===== src/rtl/cordic_seq_pkg.sv =====
// Shared constants for the CORDIC pipelined-unit sequencer: opcodes, FSM
// states and the bit that flags a dropped PUSH.
package cordic_seq_pkg;

    typedef enum logic [1:0] {
        OP_PUSH   = 2'd0,
        OP_RUN    = 2'd1,
        OP_STATUS = 2'd2,
        OP_FLUSH  = 2'd3
    } op_e;

    typedef enum logic [2:0] {
        S_IDLE,
        S_ACK,
        S_ISSUE,
        S_DRAIN,
        S_DONE
    } state_e;

    localparam int unsigned OVF_BIT = 31;

    // Result words only ever carry the low six bits of the fill count.
    function automatic logic [31:0] count_word(input logic [6:0] cnt);
        return {26'b0, cnt[5:0]};
    endfunction

endpackage


===== src/rtl/cordic_ppl_sequencer_if.sv =====
// Sample-buffer bus between the sequencer (master) and its FIFO (slave).
interface cordic_ppl_sequencer_if #(
    parameter int unsigned DEPTH = 16,
    parameter int unsigned CW    = $clog2(DEPTH) + 1
);
    logic          en;
    logic          wr_en;
    logic          rd_en;
    logic          flush;
    logic [31:0]   wr_data;
    logic [31:0]   rd_data;
    logic          full;
    logic          empty;
    logic [CW-1:0] count;

    modport master (output en, wr_en, rd_en, flush, wr_data,
                    input  rd_data, full, empty, count);
    modport slave  (input  en, wr_en, rd_en, flush, wr_data,
                    output rd_data, full, empty, count);
endinterface


===== src/rtl/cordic_seq_fifo.sv =====
// Sample buffer: synchronous write and pop, head word visible combinationally,
// pointers wrap modulo DEPTH, everything frozen while en is low.
module cordic_seq_fifo #(
    parameter int unsigned DEPTH = 16
) (
    input logic                    clock,
    input logic                    reset,
    cordic_ppl_sequencer_if.slave  bus
);
    localparam int unsigned AW = (DEPTH > 1) ? $clog2(DEPTH) : 1;
    localparam int unsigned CW = $clog2(DEPTH) + 1;

    logic [31:0]   mem_q [DEPTH];
    logic [AW-1:0] wr_ptr_q, wr_ptr_d;
    logic [AW-1:0] rd_ptr_q, rd_ptr_d;
    logic [CW-1:0] count_q, count_d;
    logic          do_wr, do_rd;

    assign do_wr = bus.en && bus.wr_en && !bus.flush && (count_q != CW'(DEPTH));
    assign do_rd = bus.en && bus.rd_en && !bus.flush && (count_q != '0);

    always_comb begin
        wr_ptr_d = wr_ptr_q;
        rd_ptr_d = rd_ptr_q;
        count_d  = count_q;
        if (bus.en && bus.flush) begin
            wr_ptr_d = '0;
            rd_ptr_d = '0;
            count_d  = '0;
        end else begin
            if (do_wr) wr_ptr_d = wr_ptr_q + AW'(1);
            if (do_rd) rd_ptr_d = rd_ptr_q + AW'(1);
            count_d = count_q + CW'(do_wr) - CW'(do_rd);
        end
    end

    always_ff @(posedge clock or negedge reset) begin
        if (!reset) begin
            wr_ptr_q <= '0;
            rd_ptr_q <= '0;
            count_q  <= '0;
        end else begin
            wr_ptr_q <= wr_ptr_d;
            rd_ptr_q <= rd_ptr_d;
            count_q  <= count_d;
        end
    end

    always_ff @(posedge clock) begin
        if (do_wr) mem_q[wr_ptr_q] <= bus.wr_data;
    end

    assign bus.rd_data = mem_q[rd_ptr_q];
    assign bus.full    = (count_q == CW'(DEPTH));
    assign bus.empty   = (count_q == '0);
    assign bus.count   = count_q;

endmodule


===== src/rtl/cordic_ppl_sequencer.sv =====
// Nios II custom-instruction sequencer: buffers samples, streams them into a
// pipelined function unit and returns the accumulated result.
module cordic_ppl_sequencer
    import cordic_seq_pkg::*;
#(
    parameter int unsigned LATENCY = 17,
    parameter int unsigned DEPTH   = 16
) (
    input  logic        clock,
    input  logic        reset,
    input  logic        clk_en,
    input  logic        start,
    input  logic [1:0]  n,
    input  logic [31:0] dataa,
    input  logic [31:0] datab,
    output logic [31:0] result,
    output logic        done,
    output logic        fu_clk_en,
    output logic        fu_start,
    output logic [31:0] fu_dataa,
    output logic [31:0] fu_datab,
    input  logic [31:0] fu_result
);
    localparam int unsigned CW = $clog2(DEPTH) + 1;

    cordic_ppl_sequencer_if #(.DEPTH(DEPTH)) fifo_bus ();

    cordic_seq_fifo #(.DEPTH(DEPTH)) u_fifo (
        .clock (clock),
        .reset (reset),
        .bus   (fifo_bus.slave)
    );

    state_e             state_q, state_d;
    logic [31:0]        result_q, result_d;
    logic               done_q, done_d;
    logic               fu_start_q, fu_start_d;
    logic               fu_tag_q, fu_tag_d;
    logic [31:0]        fu_dataa_q, fu_dataa_d;
    logic [31:0]        fu_datab_q, fu_datab_d;
    logic [CW-1:0]      remain_q, remain_d;
    logic [LATENCY-1:0] vld_q, vld_d;
    logic [LATENCY-1:0] tag_q, tag_d;
    logic               wr_en_c, rd_en_c, flush_c;
    logic [6:0]         cnt7;
    logic               unused_datab;

    assign unused_datab = ^datab;
    assign cnt7         = 7'(fifo_bus.count);

    assign fifo_bus.en      = clk_en;
    assign fifo_bus.wr_en   = wr_en_c;
    assign fifo_bus.rd_en   = rd_en_c;
    assign fifo_bus.flush   = flush_c;
    assign fifo_bus.wr_data = dataa;

    always_comb begin
        state_d    = state_q;
        result_d   = result_q;
        done_d     = done_q;
        fu_start_d = fu_start_q;
        fu_tag_d   = fu_tag_q;
        fu_dataa_d = fu_dataa_q;
        fu_datab_d = fu_datab_q;
        remain_d   = remain_q;
        vld_d      = vld_q;
        tag_d      = tag_q;
        wr_en_c    = 1'b0;
        rd_en_c    = 1'b0;
        flush_c    = 1'b0;

        if (clk_en) begin
            done_d     = 1'b0;
            fu_start_d = 1'b0;
            fu_tag_d   = 1'b0;
            fu_datab_d = '0;
            // Tokens enter as the FU samples fu_start, so the tagged one leaves
            // the shift register exactly when its accumulated result is valid.
            vld_d = (vld_q << 1) | LATENCY'(fu_start_q);
            tag_d = (tag_q << 1) | LATENCY'(fu_tag_q);

            case (state_q)
                S_IDLE: begin
                    if (start) begin
                        state_d = S_ACK;
                        done_d  = 1'b1;
                        case (op_e'(n))
                            OP_PUSH: begin
                                if (fifo_bus.full) begin
                                    result_d = count_word(cnt7) | (32'd1 << OVF_BIT);
                                end else begin
                                    wr_en_c  = 1'b1;
                                    result_d = 32'(cnt7) + 32'd1;
                                end
                            end
                            OP_STATUS: result_d = count_word(cnt7);
                            OP_FLUSH: begin
                                flush_c  = 1'b1;
                                result_d = '0;
                            end
                            OP_RUN: begin
                                result_d = '0;
                                if (!fifo_bus.empty) begin
                                    state_d    = S_ISSUE;
                                    done_d     = 1'b0;
                                    rd_en_c    = 1'b1;
                                    fu_start_d = 1'b1;
                                    fu_dataa_d = fifo_bus.rd_data;
                                    fu_datab_d = 32'h1;
                                    fu_tag_d   = (fifo_bus.count == CW'(1));
                                    remain_d   = fifo_bus.count - CW'(1);
                                end
                            end
                            default: ;
                        endcase
                    end
                end
                S_ACK: state_d = S_IDLE;
                S_ISSUE: begin
                    if (remain_q != '0) begin
                        rd_en_c    = 1'b1;
                        fu_start_d = 1'b1;
                        fu_dataa_d = fifo_bus.rd_data;
                        fu_tag_d   = (remain_q == CW'(1));
                        remain_d   = remain_q - CW'(1);
                    end else begin
                        state_d = S_DRAIN;
                    end
                end
                S_DRAIN: begin
                    if (vld_q[LATENCY-1] && tag_q[LATENCY-1]) begin
                        result_d = fu_result;
                        done_d   = 1'b1;
                        state_d  = S_DONE;
                    end
                end
                S_DONE:  state_d = S_IDLE;
                default: state_d = S_IDLE;
            endcase
        end
    end

    always_ff @(posedge clock or negedge reset) begin
        if (!reset) begin
            state_q    <= S_IDLE;
            result_q   <= '0;
            done_q     <= 1'b0;
            fu_start_q <= 1'b0;
            fu_tag_q   <= 1'b0;
            fu_dataa_q <= '0;
            fu_datab_q <= '0;
            remain_q   <= '0;
            vld_q      <= '0;
            tag_q      <= '0;
        end else begin
            state_q    <= state_d;
            result_q   <= result_d;
            done_q     <= done_d;
            fu_start_q <= fu_start_d;
            fu_tag_q   <= fu_tag_d;
            fu_dataa_q <= fu_dataa_d;
            fu_datab_q <= fu_datab_d;
            remain_q   <= remain_d;
            vld_q      <= vld_d;
            tag_q      <= tag_d;
        end
    end

    assign result    = result_q;
    assign done      = done_q;
    assign fu_clk_en = clk_en;
    assign fu_start  = fu_start_q;
    assign fu_dataa  = fu_dataa_q;
    assign fu_datab  = fu_datab_q;

endmodule


===== config.mk =====
export PLATFORM = asap7
export DESIGN_NAME = cordic_ppl_sequencer
export DESIGN_NICKNAME = d
export VERILOG_FILES = /design/src/rtl/cordic_seq_pkg.sv /design/src/rtl/cordic_ppl_sequencer_if.sv /design/src/rtl/cordic_seq_fifo.sv /design/src/rtl/cordic_ppl_sequencer.sv
export SDC_FILE = /design/constraint.sdc
export NUM_CORES = 1
export LEC_CHECK = 0
export BUFFER_PORTS_ARGS = -buffer_cell BUFx4_ASAP7_75t_R
export CAP_MARGIN = 20
export CORE_UTILIZATION = 50
export CORNER = WC
export DETAILED_ROUTE_END_ITERATION = 7
export PLACE_DENSITY_LB_ADDON = 0.1
export SLEW_MARGIN = 40
export SYNTH_ARGS = -nofsm -noshare
export SYNTH_HDL_FRONTEND = slang
export SYNTH_SLANG_ARGS = --single-unit

===== constraint.sdc =====
# times in ps, capacitances in fF
create_clock -name clock -period 860 [get_ports clock]
set_input_delay 172 -clock clock [delete_from_list [all_inputs] [get_ports clock]]
set_output_delay 172 -clock clock [all_outputs]
set_load 10 [all_outputs]

===== asap7_excerpts/config.mk =====
# Excerpt of asap7/config.mk
# A value set with ?= is a default, which the design's own settings replace.
export DONT_USE_CELLS          = *x1p*_ASAP7* *xp*_ASAP7*
export DONT_USE_CELLS          += SDF* ICG*
export PLACE_DENSITY ?= 0.60
export MIN_ROUTING_LAYER       ?= M2
export MIN_CLK_ROUTING_LAYER   ?= M4
export MAX_ROUTING_LAYER       ?= M7

===== asap7_excerpts/tech.lef =====
# Excerpt of asap7/lef/asap7_tech_1x_201209.lef
LAYER M1
  TYPE ROUTING ;
  DIRECTION VERTICAL ;
  PITCH 0.036 ;
  WIDTH 0.018 ;
END M1
LAYER M2
  TYPE ROUTING ;
  DIRECTION HORIZONTAL ;
  WIDTH 0.018 ;
  PITCH 0.045 0.036 ;
END M2
LAYER M3
  TYPE ROUTING ;
  DIRECTION VERTICAL ;
  PITCH 0.036 ;
  WIDTH 0.018 ;
END M3
LAYER M4
  TYPE ROUTING ;
  DIRECTION HORIZONTAL ;
  PITCH 0.048 ;
  WIDTH 0.024 ;
END M4
LAYER M5
  TYPE ROUTING ;
  DIRECTION VERTICAL ;
  PITCH 0.048 ;
  WIDTH 0.024 ;
END M5
LAYER M6
  TYPE ROUTING ;
  DIRECTION HORIZONTAL ;
  PITCH 0.064 ;
  WIDTH 0.032 ;
END M6
LAYER M7
  TYPE ROUTING ;
  DIRECTION VERTICAL ;
  PITCH 0.064 ;
  WIDTH 0.032 ;
  TYPE ROUTING ;
  DIRECTION VERTICAL ;
END M7
# Excerpt of asap7/lef/asap7sc7p5t_28_R_1x_220121a.lef
SITE asap7sc7p5t
  CLASS CORE ;
  SIZE 0.054 BY 0.270 ;
END asap7sc7p5t

===== asap7_excerpts/setRC.tcl =====
# Excerpt of asap7/setRC.tcl
# kohm/um and fF/um, for estimates until the routed wires are extracted.
set_layer_rc -layer M2 -resistance 4.62311E-02 -capacitance 1.84542E-01
set_layer_rc -layer M3 -resistance 3.63251E-02 -capacitance 1.53955E-01
set_layer_rc -layer M4 -resistance 2.03083E-02 -capacitance 1.89434E-01
set_layer_rc -layer M5 -resistance 1.93005E-02 -capacitance 1.71593E-01
set_layer_rc -layer M6 -resistance 1.18619E-02 -capacitance 1.76146E-01
set_layer_rc -layer M7 -resistance 1.25311E-02 -capacitance 1.47030E-01
set_wire_rc -signal -resistance 3.23151E-02 -capacitance 1.73323E-01
set_wire_rc -clock -resistance 5.13971E-02 -capacitance 1.44549E-01

===== asap7_excerpts/cells.lib =====
/* Parts of the Liberty data used for synthesis and timing (excerpt, values as in the source).
   Cells: for some kinds of gate, the type with the most total area after synthesis. Some cells of
   the worst setup path after layout are included. Some of that path's arcs have their delay table,
   in full. Where several tables fit an arc's edges, the slowest sets its delay; tables that set no
   delay on this path are left out. The other tables are samples, cut to their first index points.
   All files have the units and conditions of the first. Everything else is left out. */
/* asap7/lib/NLDM/asap7sc7p5t_INVBUF_RVT_SS_nldm_220122.lib.gz */
library (asap7sc7p5t_INVBUF_RVT_SS_nldm_211120) {
  delay_model : table_lookup;
  capacitive_load_unit (1,ff);
  leakage_power_unit : "1pW";
  time_unit : "1ps";
  voltage_unit : "1V";
  nom_temperature : 100;
  nom_voltage : 0.63;
  operating_conditions (PVT_0P63V_100C) {
    process : 1;
    temperature : 100;
    voltage : 0.63;
  }
  cell (BUFx2_ASAP7_75t_R) {
    area : 0.0729;
    leakage_power () {
      value : 1885.9;
    }
    pin (Y) {
      direction : output;
      function : "A";
    }
    pin (A) {
      direction : input;
      capacitance : 0.5065;
      rise_capacitance : 0.5065;
      fall_capacitance : 0.506375;
    }
  }
  cell (INVx1_ASAP7_75t_R) {
    area : 0.04374;
    leakage_power () {
      value : 707.158;
    }
    pin (Y) {
      direction : output;
      function : "!A";
    }
    pin (A) {
      direction : input;
      capacitance : 0.578766;
      rise_capacitance : 0.578766;
      fall_capacitance : 0.578112;
    }
  }
}
/* asap7/lib/NLDM/asap7sc7p5t_OA_RVT_SS_nldm_211120.lib.gz */
library (asap7sc7p5t_OA_RVT_SS_nldm_211120) {
  lu_table_template (delay_template_7x7_x1) {
    variable_1 : input_net_transition;
    variable_2 : total_output_net_capacitance;
  }
  cell (OA211x2_ASAP7_75t_R) {
    area : 0.11664;
    pin (Y) {
      direction : output;
      function : "(A1 * B * C) + (A2 * B * C)";
      timing () {
        related_pin : "B";
        timing_sense : positive_unate;
        timing_type : combinational;
        when : "(A1 * !A2 * C)";
        cell_fall (delay_template_7x7_x1) {
          index_1 ("5, 10, 20, 40, 80, 160, 320");
          index_2 ("1.44, 2.88, 5.76, 11.52, 23.04, 46.08, 92.16");
          values ( \
            "52.4219, 58.8562, 68.9501, 85.4971, 114.969, 171.462, 283.368", \
            "54.1305, 60.556, 70.6417, 87.2095, 116.692, 173.154, 285.092", \
            "57.3654, 63.7964, 73.8898, 90.4312, 119.921, 176.41, 288.323", \
            "64.431, 70.8505, 80.9167, 97.4909, 126.978, 183.451, 295.398", \
            "79.6547, 86.0383, 96.0934, 112.694, 142.186, 198.692, 310.617", \
            "105.228, 112.094, 122.645, 139.552, 169.202, 225.684, 337.525", \
            "140.861, 148.63, 160.467, 178.607, 209.026, 265.777, 377.52" \
          );
        }
      }
    }
    pin (A1) {
      direction : input;
      capacitance : 0.452518;
      rise_capacitance : 0.450054;
      fall_capacitance : 0.452518;
    }
    pin (A2) {
      direction : input;
      capacitance : 0.481403;
      rise_capacitance : 0.481403;
      fall_capacitance : 0.480953;
    }
    pin (B) {
      direction : input;
      capacitance : 0.364942;
      rise_capacitance : 0.364942;
      fall_capacitance : 0.359935;
    }
    pin (C) {
      direction : input;
      capacitance : 0.375156;
      rise_capacitance : 0.375156;
      fall_capacitance : 0.368269;
    }
  }
  cell (OA21x2_ASAP7_75t_R) {
    area : 0.10206;
    leakage_power () {
      value : 2495.68;
    }
    pin (Y) {
      direction : output;
      function : "(A1 * B) + (A2 * B)";
    }
    pin (A1) {
      direction : input;
      capacitance : 0.513005;
      rise_capacitance : 0.508331;
      fall_capacitance : 0.513005;
    }
    pin (A2) {
      direction : input;
      capacitance : 0.542924;
      rise_capacitance : 0.542924;
      fall_capacitance : 0.542145;
    }
    pin (B) {
      direction : input;
      capacitance : 0.531608;
      rise_capacitance : 0.531608;
      fall_capacitance : 0.525547;
    }
  }
}
/* asap7/lib/NLDM/asap7sc7p5t_SEQ_RVT_SS_nldm_220123.lib */
library (asap7sc7p5t_SEQ_RVT_SS_nldm_220123) {
  power_lut_template (passive_power_template_7x1) {
    variable_1 : input_transition_time;
  }
  cell (DFFHQNx1_ASAP7_75t_R) {
    area : 0.2916;
    leakage_power () {
      value : 3148.24;
    }
    pin (QN) {
      direction : output;
      function : "IQN";
    }
    pin (CLK) {
      direction : input;
      capacitance : 0.446638;
      rise_capacitance : 0.446567;
      fall_capacitance : 0.446638;
      internal_power () {
        when : "(!D * !QN)";
        fall_power (passive_power_template_7x1) {
          index_1 ("5, 10");
          values ( \
            "0.451302, 0.449199" \
          );
        }
      }
    }
    pin (D) {
      direction : input;
      capacitance : 0.524726;
      rise_capacitance : 0.524726;
      fall_capacitance : 0.518657;
    }
    ff (IQN,IQNN) {
      clocked_on : "CLK";
      next_state : "!D";
    }
  }
}
/* asap7/lib/NLDM/asap7sc7p5t_SIMPLE_RVT_SS_nldm_211120.lib.gz */
library (asap7sc7p5t_SIMPLE_RVT_SS_nldm_211120) {
  lu_table_template (delay_template_7x7_x1) {
    variable_1 : input_net_transition;
    variable_2 : total_output_net_capacitance;
  }
  power_lut_template (power_template_7x7_x1) {
    variable_1 : input_transition_time;
    variable_2 : total_output_net_capacitance;
  }
  cell (NAND2x1_ASAP7_75t_R) {
    area : 0.08748;
    leakage_power () {
      value : 1019.9;
    }
    pin (Y) {
      direction : output;
      function : "(!A) + (!B)";
      timing () {
        related_pin : "B";
        timing_sense : negative_unate;
        timing_type : combinational;
        cell_fall (delay_template_7x7_x1) {
          index_1 ("5, 10, 20, 40, 80, 160, 320");
          index_2 ("0.72, 1.44, 2.88, 5.76, 11.52, 23.04, 46.08");
          values ( \
            "9.04854, 12.295, 18.7377, 31.3295, 56.5121, 106.926, 207.685", \
            "10.6959, 13.9157, 20.2713, 32.9274, 58.1465, 108.504, 209.284", \
            "13.6523, 17.3212, 23.6727, 36.3268, 61.5266, 111.892, 212.49", \
            "17.6222, 22.6604, 30.5918, 43.5317, 68.4885, 118.522, 219.377", \
            "22.5577, 29.4689, 40.4363, 56.6554, 82.4762, 132.469, 232.882", \
            "28.3729, 38.0318, 53.0942, 75.6394, 108.877, 159.779, 261.03", \
            "34.65, 47.8183, 68.7592, 99.8869, 144.873, 213.552, 318.866" \
          );
        }
      }
      internal_power () {
        related_pin : "B";
        rise_power (power_template_7x7_x1) {
          index_1 ("5, 10");
          index_2 ("0.72, 1.44, 2.88");
          values ( \
            "0.154834, 0.159677, 0.1632", \
            "0.148475, 0.154539, 0.158739" \
          );
        }
      }
    }
    pin (A) {
      direction : input;
      capacitance : 0.924899;
      rise_capacitance : 0.924899;
      fall_capacitance : 0.89242;
    }
    pin (B) {
      direction : input;
      capacitance : 0.924444;
      rise_capacitance : 0.924352;
      fall_capacitance : 0.924444;
    }
  }
}

* After elaboration in Yosys (flattened, before gate mapping)
Memories as Yosys holds them, arrays and structs flattened.
Index checks and enable logic that the tools add are counted.
** Operators by class
- Add/subtract/negate cells :: 7
- Equal/unequal tests :: 15
- Multiplexer cells :: 57
- Bitwise gates (word level) :: 2
- Reductions and logical operators :: 22
** Operators by type and width (count)
- $mux 32 :: 7
- $pmux 32 s2 :: 2
- $pmux 32 s3 :: 1
- $or 17x1->17 :: 2
- $mux 1 :: 28
- $mux 5 :: 5
- $mux 4 :: 4
- $eq 5x1->1 const B :: 2
- $ne 2x2->1 const B :: 5
- $pmux 5 s2 :: 1
- $reduce_bool 5->1 :: 2
- $sub 5x1->5 const B :: 2
- $mux 3 :: 3
- $pmux 3 s3 :: 1
- $add 4x1->4 const B :: 2
- $logic_and 1x1->1 :: 8
- $reduce_and 4->1 :: 2
- $reduce_bool 2->1 :: 4
- $add 5x1->6 const B :: 1
- $eq 3x2->1 const B :: 2
- $pmux 1 s2 :: 3
- $reduce_and 6->1 :: 1
- $add 5x1->5 :: 1
- $eq 5x5->1 const B :: 1
- other kinds (11) :: 13
** Word-level totals
- Flip-flop bits (word level) :: 154
- Bits in writable memories :: 512
- Input port bits :: 102
- Output and inout port bits :: 99
- Word-level logic and storage cells :: 117
- Memories :: 1
** Memories
- u_fifo.mem_q :: depth 16, bits a word 32, read ports 1, clocked after memory_dff 0, wr ports 1, line cordic_seq_fifo.sv:13 : logic [31:0] mem_q [DEPTH];

* Depth between registers and ports, before layout
- Word-level depth :: 12
- Depth in mapped cells :: 11
- Gate-level depth less buffers :: 10

* Hierarchy
A second synthesis with hierarchy kept.
** Unflattened totals
- Cells, all modules :: 3414
- Area, all modules :: 444.573 um^2
** Modules (own cells, without submodules)
- cordic_seq_fifo :: instances 1, cells an instance 2855, area each 362.823 um^2, seq. area each 154.227 um^2
- cordic_ppl_sequencer :: instances 1, cells an instance 559, area each 81.750 um^2, seq. area each 41.699 um^2

* Worst setup path after synthesis
Ideal clock, no wire load.
- Path type :: in2reg
- Start point :: in clk_en
- End point :: reg u_fifo.count_q[4], in the netlist u_fifo.bus.count[4]
- Library setup time :: 33.9 ps
- Data arrival time :: 591.2 ps
- Data required time :: 826.1 ps
- Setup slack :: 234.9 ps
- Cell stages on the path :: 10
- Buffers on the path :: 0
- Cell sequence :: AND5x2 > AOI21x1 > OA211x2 > XNOR2x2 > NAND2x1 > FAx1 > NOR2x1 > AO21x1 > XNOR2x2 > AND2x2
** On the way
- Cells in the longest elaborated chain, start to end :: 7
- Elaborated cells between the ends (all ways) :: 14
- Those cells by class :: 2 x add/sub; 4 x mux; 8 x reduce/logical
** Ends and longest elaborated chain
- start, declared :: line cordic_ppl_sequencer.sv:11 : input logic clk_en,
- $mux 1 :: line cordic_ppl_sequencer.sv:72 : if (clk_en) begin
- $logic_and 1x1->1 or $logic_not 1->1 (tied branches) :: line cordic_seq_fifo.sv:19, cordic_seq_fifo.sv:20
- $logic_and 1x1->1 (2 in a row) :: line cordic_seq_fifo.sv:19 : assign do_wr = bus.en && bus.wr_en && !bus.flush && (count_q != CW'(DEPTH));
- $add 5x1->5 :: line cordic_seq_fifo.sv:33 : count_d = count_q + CW'(do_wr) - CW'(do_rd);
- $sub 5x1->5 :: line cordic_seq_fifo.sv:33
- $mux 5 (*) :: line cordic_seq_fifo.sv:26 : if (bus.en && bus.flush) begin
- net u_fifo.count_d[4] :: line cordic_seq_fifo.sv:16 : logic [CW-1:0] count_q, count_d;
- end signal, assigned :: line cordic_seq_fifo.sv:45 : count_q <= count_d;
- end, declared :: line cordic_seq_fifo.sv:16
Mark *: on every way through the listed nets, which the timed path passes. The rest lies on a longest branch.
A chain may end at the register's enable or synchronous reset.

* Worst setup path after layout
- Start point :: reg u_fifo.count_q[0], in the netlist u_fifo.bus.count[0]
- End point :: reg u_fifo.count_q[4], in the netlist u_fifo.bus.count[4]
** On the way
- Cells in the longest elaborated chain, start to end :: 12
- Elaborated cells between the ends (all ways) :: 23
- Those cells by class :: 2 x add/sub; 2 x eq/ne; 11 x mux; 8 x reduce/logical
** Ends and longest elaborated chain
- $eq 5x5->1 :: line cordic_seq_fifo.sv:54 : assign bus.full = (count_q == CW'(DEPTH));
- $mux 1 :: line cordic_ppl_sequencer.sv:89 : if (fifo_bus.full) begin
- $mux 1 :: line cordic_ppl_sequencer.sv:87 : case (op_e'(n))
- $mux 1 :: line cordic_ppl_sequencer.sv:84 : if (start) begin
- $mux 1 :: line cordic_ppl_sequencer.sv:82 : case (state_q)
- $mux 1 :: line cordic_ppl_sequencer.sv:72
- $logic_and 1x1->1 (3 in a row) :: line cordic_seq_fifo.sv:19
- $add 5x1->5 :: line cordic_seq_fifo.sv:33
- $sub 5x1->5 (*) :: line cordic_seq_fifo.sv:33
- $mux 5 (*) :: line cordic_seq_fifo.sv:26
- net u_fifo.count_d[4] :: line cordic_seq_fifo.sv:16
Marks and branches as above.

* Cells and area after synthesis, for the excerpt's cell types
** Cells by type
- DFFHQNx1 :: count 512, area 149.299 um^2
- NAND2x1 :: count 758, area 66.310 um^2
- OA21x2 :: count 532, area 54.296 um^2
- OA211x2 :: count 262, area 30.560 um^2
- BUFx2 :: count 237, area 17.277 um^2
- INVx1 :: count 352, area 15.396 um^2
- other types (32) :: count 728, area 106.347 um^2
- all cells :: count 3381, area 439.485 um^2

* Slew, load and delay along the final worst setup path
With extracted wires. A load is pins plus wire; the timer also models wire resistance, so a delay can differ from the table's value at that load.
** Launch
- Path type :: reg2reg
- Clock arrival at the launching flip-flop :: 137.9 ps
** Arc by arc
- DFFASRHQNx1 :: timing arc CLK -> QN, edges rise -> rise, wire delay to the input 0.0 ps, input transition 23.9 ps, fanout 12, output load 8.46 fF, arc delay 144.1 ps
- AND5x1 :: timing arc A -> Y, edges rise -> rise, wire delay to the input 0.8 ps, input transition 142.3 ps, fanout 4, output load 3.54 fF, arc delay 99.2 ps
- AOI21x1 :: timing arc B -> Y, edges rise -> fall, wire delay to the input 0.2 ps, input transition 67.0 ps, fanout 1, output load 0.49 fF, arc delay 21.7 ps
- OA211x2 :: timing arc B -> Y, edges fall -> fall, wire delay to the input 0.0 ps, input transition 23.5 ps, fanout 5, output load 4.08 fF, arc delay 68.9 ps
- XNOR2x2 :: timing arc B -> Y, edges fall -> rise, wire delay to the input 0.8 ps, input transition 39.1 ps, fanout 2, output load 2.07 fF, arc delay 54.4 ps
- NAND2x1 :: timing arc B -> Y, edges rise -> fall, wire delay to the input 0.1 ps, input transition 27.0 ps, fanout 1, output load 1.94 fF, arc delay 21.5 ps
- FAx1 :: timing arc B -> CON, edges fall -> rise, wire delay to the input 0.1 ps, input transition 30.0 ps, fanout 3, output load 2.66 fF, arc delay 63.7 ps
- NOR2x1 :: timing arc A -> Y, edges rise -> fall, wire delay to the input 0.3 ps, input transition 108.0 ps, fanout 1, output load 0.60 fF, arc delay 35.8 ps
- AO21x1 :: timing arc B -> Y, edges fall -> fall, wire delay to the input 0.0 ps, input transition 33.8 ps, fanout 1, output load 0.92 fF, arc delay 39.4 ps
- XNOR2x2 :: timing arc B -> Y, edges fall -> rise, wire delay to the input 0.1 ps, input transition 18.7 ps, fanout 1, output load 0.63 fF, arc delay 43.4 ps
- AND2x2 :: timing arc B -> Y, edges rise -> rise, wire delay to the input 0.1 ps, input transition 14.8 ps, fanout 1, output load 0.59 fF, arc delay 27.8 ps
** At the end point
- Data arrival time :: 760.6 ps
- Data required time :: 971.7 ps
- Setup slack :: 211.1 ps

==> results.cfg <==
[sta]
fmax_mhz = 1540
rsz0062_at_grt = no
setup_viol = 0
holdWs_ps = 54.6
worst_pin_slew_ps = 190
min_period_over_period_pct = 75.4
fin_setup_tns_ps = 0
relSlewSlack_pct = 40.6
period_needed_ps = 649
finalHoldViolCount = 0
clock_skew_ps = 13.9
finalMaxSlewViolations = 0

[worst_setup_path]
crit_fanout = 12
worstPathRequired_ps = 972
arrival_ps = 761
startpoint = u_fifo.bus.count[0]$_DFF_PN0_
cp-end-kind = flip-flop
reg2reg_from = u_fifo.bus.count[0]$_DFF_PN0_
worst-setup-path-type = reg -> reg
startpoint_type = flip-flop

[route]
dr.pass1.iters = 5
totalWireLength_um = 9540
wl_per_cell_um = 2.51
drt_iter0_markers = 689
num_vias = 29200
route.detailed.drc = 0
via_per_inst = 7.68
ant_nets = 0

[logic_synthesis]
netlist_top_cells_area = DFFHQNx1, NAND2x1, OA21x2
netlist_area_um2 = 439
ys_ff_latch = 635
yosysTopAreaCell = DFFHQNx1
synth_seq_area_share_pct = 44.6
ys.flop_type = DFFHQNx1
synth_top_area_share_pct = 34.0
synth-async-reset-ratio_pct = 19.4
syn-instance-count = 3381
ys_warn_count = 1
avgSynthCellArea_um2 = 0.130
ys_types = 38

[die]
dieHeight_um = 31.6
rows = 109
boundaryPins = 201
start_util_pct = 50.5
die_x_um = 31.6
dieArea_um2 = 1000
core-area_um2 = 871

[global_routing]
gr-total-overflow = 0
grtUsageTotal_pct = 11.2
grt_pass1_wl_um = 14300
grt_pass1_vias = 25500
grt_max_degree = 66

[power_and_ir_drop]
peakVddDrop_mv = 1.87
power_frac_seq_pct = 36.8
power_frac_comb_pct = 41.5
power.density_nw_per_um2 = 5270
switchingPower_uw = 857
p_total_uw = 2510
p_sw_share_pct = 34.2
clkPwrFrac_pct = 21.7
intPower_uw = 1640
leakage_uw = 6.05

[min_path]
min_path_type = in -> async

[clock_network]
cts_sinks = 635
worstSkewPairLatency_ps = 141
cts_setup_buffers = 0
h-tree-depth = 2
post_cts_resized = 0
holdBufCountCts = 0
numCtsBuffers = 38
cts_tree = built
clockBufferDepth = 3
root_buffer = BUFx8
clk_pin_slew_ps = 24

[finish]
final.fill_count = 4361
mostFrequentLayoutCells = NAND2x1, OA21x2, DFFHQNx1, INVx1, OA211x2
final_common_cell = NAND2x1
multi_input_area_um2 = 201
syn2layout_area_growth_pct = 8.22
antenna_cells = 0
fin_nets = 3607
utilization_pct = 54.6
drive_gt1_share_pct = 33.5
area.sequential_um2 = 196

[place]
io_buffers = 137
gp_congestion = 0.543
hpwl_um = 5940

[flow_run]
cap_violations = 0

[run_status]
status = finished clean
-- synthesized netlist by cell type (all sizes together), types with 8 or more instances --
cell         n
AND2        42
AND3        96
AO21        72
AOI21       34
BUF        317
DFFASRHQN  123
DFFHQN     512
INV        352
NAND2      759
NOR2        43
OA21       532
OA211      262
OR2          8
OR3        168
OR4         13
XNOR2       11
-- power groups by stage --
| stage | Combinational [uW] | Sequential (uW) | Clock [uW] |
|---|---|---|---|
| 6_report | 1040 | 921 | 544 |
| 5_1_grt | 1080 | 927 | 571 |
| 4_1_cts | 1020 | 921 | 550 |
| 3_5_place_dp | 1020 | 942 | 0 |
| 3_3_place_gp | 995 | 941 | 0 |
| 2_1_floorplan | 872 | 924 | 0 |
-- layer usage --
| metal | wire length [um] | share of wire (%) | GRT usage, % |
|---|---|---|---|
| M7 | 0 | 0 | 0 |
| M6 | 0 | 0 | 0 |
| M5 | 246 | 2.6 | 2.11 |
| M4 | 924 | 9.7 | 2.03 |
| M3 | 4580 | 48 | 22.7 |
| M2 | 3800 | 40 | 27.5 |
-- layout make-up --
type,instances,share of cell area [%]
Inverter,352,3.26
Tap cell,273,1.67
Timing Repair Buffer,248,6.74
Clock buffer,63,3.24
Multi-Input combinational cell,2075,42.2
Clock inverter,7,0.242
Tie cell,154,1.42
Sequential cell,635,41.2
-- sequential cells by signal (all words and copies together), names as in the netlist --
signal,flops
fu_dataa,32
vld_q,17
u_fifo.bus.count,5
result,32
tag_q,17
remain_q,5
u_fifo.mem_q,512
fu_tag_q,1
fu_start,1
done,1
u_fifo.wr_ptr_q,4
u_fifo.rd_ptr_q,4
fu_datab,1
state_q,3
-- through the flow --
step | std cells | area [um^2] | setup slack, ps
after floorplan | 3533 | 446 | 235
after CTS | 3787 | 471 | 217
after detailed placement | 3717 | 454 | 162
after global placement | 3687 | 447 | 102
final | 3807 | 476 | 211
after global routing | 3807 | 476 | 192
-- cells by family (layout without fill, tap and decap cells) --
| logic type | after synthesis | count (layout) | synth area share, % |
|---|---|---|---|
| buffers and inverters | 669 | 670 | 9.70 |
| XOR/XNOR | 15 | 15 | 0.547 |
| AO/OA/AOI/OAI | 915 | 915 | 22.1 |
| AND/OR/NAND/NOR | 1144 | 1144 | 23.0 |
| flip-flops | 635 | 635 | 44.6 |
| other | 2 | 154 | 0.0199 |
| adder cells (fa/ha/maj) | 1 | 1 | 0.0464 |
-- path summary, 6_finish.rpt --
kind | endpoint | slack (ps) | cells past startpoint
max in group asynchronous | fu_dataa[31]$_DFFE_PN0P_ | 610 | 2
hold reg to reg | tag_q[7]$_DFFE_PN0P_ | 82 | 1
hold / removal | vld_q[7]$_DFFE_PN0P_ | 55 | 1
setup / recovery | u_fifo.bus.count[4]$_DFF_PN0_ | 211 | 10
setup reg to reg | u_fifo.bus.count[4]$_DFF_PN0_ | 211 | 10
min in group clock | tag_q[7]$_DFFE_PN0P_ | 82 | 1
-- worst max-delay path, stage by stage (launching register included) --
cell	delay, ps
DFFASRHQNx1	144
AND5x1	99
AOI21x1	22
OA211x2	69
XNOR2x2	54
NAND2x1	22
FAx1	64
NOR2x1	36
AO21x1	39
XNOR2x2	43
AND2x2	28
No activity file was read; power rests on OpenSTA's default activity.
